## src/rtl/l1_mem_arbiter_if.sv

```systemverilog
// Cache-side and RAM-side bus of the L1 memory arbiter.
// Handshake: each cache holds its request level until it sees a one-cycle done pulse; read data is valid in that cycle.
interface l1_mem_arbiter_if #(
   parameter int LINE_W = 256,
   parameter int IDX_W  = 12
);
   logic              i_req_read;
   logic [31:0]       i_req_addr;
   logic              i_read_done;
   logic [LINE_W-1:0] i_read_data;
   logic              d_req_read;
   logic              d_req_write;
   logic [31:0]       d_req_addr;
   logic [LINE_W-1:0] d_write_data;
   logic              d_read_done;
   logic              d_write_done;
   logic [LINE_W-1:0] d_read_data;
   logic              ram_en;
   logic              ram_we;
   logic [IDX_W-1:0]  ram_addr;
   logic [LINE_W-1:0] ram_din;
   logic [LINE_W-1:0] ram_dout;

   // Arbiter side.
   modport slave (
      input  i_req_read, i_req_addr, d_req_read, d_req_write, d_req_addr,
             d_write_data, ram_dout,
      output i_read_done, i_read_data, d_read_done, d_write_done, d_read_data,
             ram_en, ram_we, ram_addr, ram_din
   );

   // Cache and RAM side.
   modport master (
      output i_req_read, i_req_addr, d_req_read, d_req_write, d_req_addr,
             d_write_data, ram_dout,
      input  i_read_done, i_read_data, d_read_done, d_write_done, d_read_data,
             ram_en, ram_we, ram_addr, ram_din
   );
endinterface

```

## src/rtl/l1_mem_arbiter.sv

```systemverilog
// Round-robin arbiter between the I- and D-cache line requests onto one single-port line RAM.
// Reads wait out the fixed RAM latency; every transaction ends with a DONE cycle carrying the done pulse.
module l1_mem_arbiter #(
   parameter int LINE_W  = 256,
   parameter int IDX_W   = 12,
   parameter int RAM_LAT = 2
) (
   input  logic            sys_clk,
   input  logic            rst_n,
   l1_mem_arbiter_if.slave bus,
   output logic [1:0]      state_dbg
);

   typedef enum logic [1:0] {
      IDLE    = 2'd0,
      RD_WAIT = 2'd1,
      WR      = 2'd2,
      DONE    = 2'd3
   } state_t;

   localparam logic [2:0] CNT_INIT = 3'(RAM_LAT - 1);

   state_t            state_q;
   state_t            state_d;
   logic [2:0]        cnt_q;
   logic              gnt_d_q;
   logic              gnt_wr_q;
   logic [IDX_W-1:0]  idx_q;
   logic [LINE_W-1:0] wdata_q;
   logic              last_d_q;
   logic [LINE_W-1:0] i_rd_q;
   logic [LINE_W-1:0] d_rd_q;

   logic              i_pend;
   logic              d_pend;
   logic              pick_d;
   logic              grant;
   logic              grant_wr;
   logic [IDX_W-1:0]  grant_idx;
   logic              unused_addr_bits;

   assign unused_addr_bits = ^{bus.i_req_addr[31:IDX_W+5], bus.i_req_addr[4:0],
                               bus.d_req_addr[31:IDX_W+5], bus.d_req_addr[4:0]};

   // On a tie the client that was not served last wins; last_d_q resets to I so D takes the first tie.
   always_comb begin
      i_pend    = bus.i_req_read;
      d_pend    = bus.d_req_read | bus.d_req_write;
      pick_d    = d_pend && (!i_pend || !last_d_q);
      grant     = rst_n && (state_q == IDLE) && (i_pend || d_pend);
      grant_wr  = pick_d && bus.d_req_write;
      grant_idx = pick_d ? bus.d_req_addr[IDX_W+4:5] : bus.i_req_addr[IDX_W+4:5];
   end

   // State register.
   always_ff @(posedge sys_clk) begin
      if (!rst_n) state_q <= IDLE;
      else        state_q <= state_d;
   end

   // Next-state logic.
   always_comb begin
      state_d = state_q;
      case (state_q)
         IDLE:    if (grant) state_d = grant_wr ? WR : RD_WAIT;
         RD_WAIT: if (cnt_q == 3'd0) state_d = DONE;
         WR:      state_d = DONE;
         DONE:    state_d = IDLE;
         default: state_d = IDLE;
      endcase
   end

   // Transaction latches, latency counter and per-client read data.
   always_ff @(posedge sys_clk) begin
      if (!rst_n) begin
         cnt_q    <= 3'd0;
         gnt_d_q  <= 1'b0;
         gnt_wr_q <= 1'b0;
         idx_q    <= '0;
         wdata_q  <= '0;
         last_d_q <= 1'b0;
         i_rd_q   <= '0;
         d_rd_q   <= '0;
      end else begin
         if (grant) begin
            gnt_d_q  <= pick_d;
            gnt_wr_q <= grant_wr;
            idx_q    <= grant_idx;
            last_d_q <= pick_d;
            cnt_q    <= CNT_INIT;
            if (grant_wr) wdata_q <= bus.d_write_data;
         end
         if (state_q == RD_WAIT) begin
            if (cnt_q == 3'd0) begin
               if (gnt_d_q) d_rd_q <= bus.ram_dout;
               else         i_rd_q <= bus.ram_dout;
            end else begin
               cnt_q <= cnt_q - 3'd1;
            end
         end
      end
   end

   // Outputs: read enable only in the grant cycle, write enable only in WR, done only in DONE.
   always_comb begin
      bus.ram_en       = (grant && !grant_wr) || (state_q == WR);
      bus.ram_we       = (state_q == WR);
      bus.ram_addr     = '0;
      bus.ram_din      = '0;
      if (state_q == WR) begin
         bus.ram_addr = idx_q;
         bus.ram_din  = wdata_q;
      end else if (grant) begin
         bus.ram_addr = grant_idx;
      end
      bus.i_read_done  = (state_q == DONE) && !gnt_d_q && !gnt_wr_q;
      bus.d_read_done  = (state_q == DONE) && gnt_d_q && !gnt_wr_q;
      bus.d_write_done = (state_q == DONE) && gnt_wr_q;
      bus.i_read_data  = i_rd_q;
      bus.d_read_data  = d_rd_q;
      state_dbg        = state_q;
   end

endmodule

```

## src/flat_wrapper.sv

```systemverilog
// flat-port wrapper written by rule: the top's interface ports become plain ports
module l1_mem_arbiter_flat 
#(
   parameter int LINE_W  = 256,
   parameter int IDX_W   = 12,
   parameter int RAM_LAT = 2
)
  (sys_clk, rst_n, state_dbg, bus_i_req_read, bus_i_req_addr, bus_d_req_read, bus_d_req_write, bus_d_req_addr, bus_d_write_data, bus_ram_dout, bus_i_read_done, bus_i_read_data, bus_d_read_done, bus_d_write_done, bus_d_read_data, bus_ram_en, bus_ram_we, bus_ram_addr, bus_ram_din);
  l1_mem_arbiter_if #(.LINE_W(LINE_W), .IDX_W(IDX_W)) bus_i ();
  input  logic sys_clk;
  input  logic rst_n;
  output logic [1:0] state_dbg;
  input wire logic [$bits(bus_i.i_req_read)-1:0] bus_i_req_read;
  input wire logic [$bits(bus_i.i_req_addr)-1:0] bus_i_req_addr;
  input wire logic [$bits(bus_i.d_req_read)-1:0] bus_d_req_read;
  input wire logic [$bits(bus_i.d_req_write)-1:0] bus_d_req_write;
  input wire logic [$bits(bus_i.d_req_addr)-1:0] bus_d_req_addr;
  input wire logic [$bits(bus_i.d_write_data)-1:0] bus_d_write_data;
  input wire logic [$bits(bus_i.ram_dout)-1:0] bus_ram_dout;
  output wire logic [$bits(bus_i.i_read_done)-1:0] bus_i_read_done;
  output wire logic [$bits(bus_i.i_read_data)-1:0] bus_i_read_data;
  output wire logic [$bits(bus_i.d_read_done)-1:0] bus_d_read_done;
  output wire logic [$bits(bus_i.d_write_done)-1:0] bus_d_write_done;
  output wire logic [$bits(bus_i.d_read_data)-1:0] bus_d_read_data;
  output wire logic [$bits(bus_i.ram_en)-1:0] bus_ram_en;
  output wire logic [$bits(bus_i.ram_we)-1:0] bus_ram_we;
  output wire logic [$bits(bus_i.ram_addr)-1:0] bus_ram_addr;
  output wire logic [$bits(bus_i.ram_din)-1:0] bus_ram_din;
  assign bus_i.i_req_read = bus_i_req_read;
  assign bus_i.i_req_addr = bus_i_req_addr;
  assign bus_i.d_req_read = bus_d_req_read;
  assign bus_i.d_req_write = bus_d_req_write;
  assign bus_i.d_req_addr = bus_d_req_addr;
  assign bus_i.d_write_data = bus_d_write_data;
  assign bus_i.ram_dout = bus_ram_dout;
  assign bus_i_read_done = bus_i.i_read_done;
  assign bus_i_read_data = bus_i.i_read_data;
  assign bus_d_read_done = bus_i.d_read_done;
  assign bus_d_write_done = bus_i.d_write_done;
  assign bus_d_read_data = bus_i.d_read_data;
  assign bus_ram_en = bus_i.ram_en;
  assign bus_ram_we = bus_i.ram_we;
  assign bus_ram_addr = bus_i.ram_addr;
  assign bus_ram_din = bus_i.ram_din;
  l1_mem_arbiter #(.LINE_W(LINE_W), .IDX_W(IDX_W), .RAM_LAT(RAM_LAT)) u_core (.sys_clk(sys_clk), .rst_n(rst_n), .bus(bus_i), .state_dbg(state_dbg));
endmodule
```

## config.mk

```make
export PLATFORM = asap7
export DESIGN_NAME = l1_mem_arbiter_flat
export DESIGN_NICKNAME = d
export VERILOG_FILES = /design/src/rtl/l1_mem_arbiter_if.sv /design/src/rtl/l1_mem_arbiter.sv /design/src/flat_wrapper.sv
export SDC_FILE = /design/constraint.sdc
export NUM_CORES = 2
export LEC_CHECK = 0
export ABC_CLOCK_PERIOD_IN_PS = 280
export BUFFER_PORTS_ARGS = -buffer_cell BUFx2_ASAP7_75t_R
export CORE_AREA = 2.5 2.5 44.7 44.9
export CORNER = BC
export CTS_CLUSTER_SIZE = 8
export DETAILED_ROUTE_END_ITERATION = 16
export DIE_AREA = 0 0 47.2 47.4
export GPL_ROUTABILITY_DRIVEN = 0
export PLACE_DENSITY = 0.47
export SYNTH_ARGS = -nofsm -noshare
export SYNTH_HDL_FRONTEND = slang
export SYNTH_SLANG_ARGS = --single-unit
```

## constraint.sdc

```tcl
# times in ps, capacitances in fF
create_clock -name sys_clk -period 280 [get_ports sys_clk]
set_clock_uncertainty 10 [all_clocks]
set_input_delay 56 -clock sys_clk [delete_from_list [all_inputs] [get_ports sys_clk]]
set_output_delay 56 -clock sys_clk [all_outputs]
set_load 10 [all_outputs]
```

==> qor.yml <==
route:
  initialDrtViolationCount: 846
  finalWirelength_um: 21660
  first_pass_iters: 4
  drc_errors: 0
  num_vias: 46780
  antenna_left: 0
  via_per_inst: 6.641
  routedWlPerCell_um: 3.075
power_and_ir_drop:
  seqPwrFrac_pct: 32.9
  power.leakage_uw: 0.5325
  p_per_area_nw_per_um2: 22860
  switching_share_pct: 34.86
  power.share.combinational_pct: 35.8
  p_int_uw: 11550
  pwr-share-clk_pct: 31.2
  ir_drop_mv: 10.36
  p_sw_uw: 6181
clocking:
  cts_sinks: 787
  root_buffer: "BUFx8"
  clock_path_buffers: 3
  insertion_delay_ps: 92
  cts_made_buffers: 108
  cts_tree: "built"
  clk_pin_slew_ps: 9
  h-tree-depth: 3
run:
  maxCapViolations: 0
sta:
  tightest_slew_ps: 149.9
  finalSetupViolCount: 306
  slew_violations: 0
  rsz0062_at_grt: "yes"
  post-route-min-period_ps: 332.9
  final.setup.tns_ps: -12008
  setup_slack_ps: -52.92
  min_period_over_period_pct: 118.9
  slew_headroom_pct: 53.17
  hold_viol: 0
  fmax_mhz: 3004
worst_setup_path:
  cp-start-kind: "register"
  worstPathMaxFanout: 8
  arrival_ps: 267
  worstSetupEndpointType: "output port"
  cp.required_ps: 214
  crit_type: "register to output port"
layout:
  regArea_sq_um: 229.5
  nets: 7229
  antennaDiodeCount: 0
  stdcell_area_sq_um: 775.5
  layout_commonest_cell: "BUFx2"
  drive_above_1_share_pct: 66.36
  multiInputGateArea_sq_um: 198.0
  fillers: 8932
  areaGrowthSynthToFinish_pct: 64.48
  final_cell_mix: "BUFx2, DFFHQNx1, OA211x2, NAND2x1, INVx1"
die:
  ioPinCount: 1368
  fp-row-count: 156
  die_y_um: 47.40
  dieArea_sq_um: 2237
  start_util_pct: 26.58
  core_sq_um: 1774
  die_w_um: 47.20
yosys:
  synth_area_per_cell_sq_um: 0.1349
  synthCells: 3496
  ys_types: 26
  syn_area_sq_um: 471.5
  ys.warnings.count: 1
  syn_nets: 4077
  ys_seq_elements: 787
  synth_seq_area_share_pct: 48.67
grt:
  grt.total_usage_pct: 10.71
  grt_pass1_vias: 38950
  grt_start_max_net_pins: 88
  grt_pass1_wl_um: 28080
  grt_overflow_total: 0
placed_design:
  dpl.hpwl_um: 16220
  io_buffer_count: 1327
  dpl_cell_area_sq_um: 564.7
status:
  violations: "negative setup slack"
  status: "finished, violations left"
min_path:
  holdCritPathClass: "input port to register"
repair_timing:
action,CTS,global route
setup buffers,21,11
gates resized for setup,799,290
hold buffers,1039,800
endpoints found under the hold margin,781,396
pin swaps,11,6
gates cloned,14,9
setup endpoints to repair,274,601
layer usage:
metal	share of wire [%]	track usage (%)	vias to the layer above	wire length [um]
M6	0.037	0	8	8
M4	14	8.300	995	3100
M1	-	-	17630	-
M7	0	0	-	0
M5	9.5	6.582	10	2066
M2	34	20.07	24840	7444
M3	42	18.54	3291	9035
cells in the mapped netlist:
| library cell | n | area (sq um) |
|---|---|---|
| OR2x2 | 1 | 0.08748 |
| AND2x2 | 3 | 0.2624 |
| AND3x1 | 4 | 0.3499 |
| INVx2 | 2 | 0.1166 |
| BUFx6f | 37 | 5.395 |
| OR3x1 | 2 | 0.1750 |
| AO21x1 | 16 | 1.400 |
| NOR2x1 | 258 | 22.57 |
| BUFx2 | 159 | 11.59 |
| OAI21x1 | 2 | 0.2333 |
| AND4x1 | 2 | 0.2041 |
| NAND2x2 | 1 | 0.1458 |
| OAI22x1 | 1 | 0.1458 |
| DFFHQNx1 | 787 | 229.5 |
| NAND2x1 | 771 | 67.45 |
| AO211x2 | 1 | 0.2333 |
| BUFx4f | 1 | 0.1166 |
| INVx1 | 532 | 23.27 |
| BUFx12f | 24 | 6.299 |
| AOI211x1 | 1 | 0.1750 |
| OA211x2 | 784 | 91.45 |
| OR5x1 | 2 | 0.2333 |
| AO22x1 | 12 | 1.575 |
| AO32x1 | 12 | 1.400 |
| OA21x2 | 4 | 0.4082 |
| BUFx3 | 77 | 6.736 |
flip-flops by register name, indices dropped and copies added, names as in the netlist:
register	flops
u_core.gnt_d_q	1
u_core.cnt_q	3
u_core.state_dbg	2
u_core.wdata_q	256
u_core.gnt_wr_q	1
u_core.idx_q	12
u_core.bus.d_read_data	256
u_core.bus.i_read_data	256
cells by family after synthesis:
family / count (synthesis) / share of synthesized area, %
AOI/OAI and AO/OA: 833 / 20.58
buffers and inverters: 832 / 11.35
and+or+nand+nor: 1044 / 19.40
DFF: 787 / 48.67
metrics by stage:
step | hold slack [ps] | power [uW] | cells | utilization (%) | setup WS (ps)
3_5_place_dp | 32.94 | 10890 | 5041 | 31.83 | 3.332
6_report | 6.912 | 17730 | 7043 | 43.71 | -52.92
2_1_floorplan | 31.99 | 9854 | 3496 | - | 9.383
5_1_grt | 0.05677 | 18200 | 7043 | 43.71 | -69.74
3_3_place_gp | 33.42 | 10900 | 5041 | 31.83 | 2.582
4_1_cts | -35.75 | 17180 | 6229 | 39.65 | -58.20
critical path, stage by stage (launching register included):
cell      delay (ps)
DFFHQNx1          43
INVx2             10
NAND2x2           14
BUFx12f           15
BUFx6f            22
BUFx6f            19
NOR2x1            15
BUFx6f            20
path summary, 6_finish.rpt:
path / from / to / slack [ps] / cells after the start
min: bus_ram_dout[250] / u_core.bus.d_read_data[250]$_SDFFE_PN0P_ / 7 / 4
max reg2reg: u_core.gnt_d_q$_SDFFE_PN0P_ / u_core.bus.d_read_data[46]$_SDFFE_PN0P_ / -23 / 8
max: u_core.state_dbg[1]$_SDFFE_PN0P_ / bus_ram_din[74] / -53 / 7
min reg2reg: u_core.idx_q[3]$_SDFFE_PN0P_ / u_core.idx_q[3]$_SDFFE_PN0P_ / 34 / 2
power groups by stage:
stage / combinational, uW / sequential [uW] / clock, uW
after floorplan: 4010 / 5850 / 0
after global placement: 4990 / 5900 / 0
after detailed placement: 5000 / 5890 / 0
after CTS: 5790 / 5810 / 5580
after global routing: 6580 / 5870 / 5750
final: 6350 / 5840 / 5540
final cells by class:
cell class | count | area share, %
Sequential cell | 787 | 29.59
Tap cell | 391 | 1.470
Timing Repair Buffer | 3340 | 35.73
Multi-Input combinational cell | 1877 | 25.53
Inverter | 534 | 3.025
Clock inverter | 5 | 0.3046
Clock buffer | 109 | 4.354
Power figures use the tool's default switching activity.
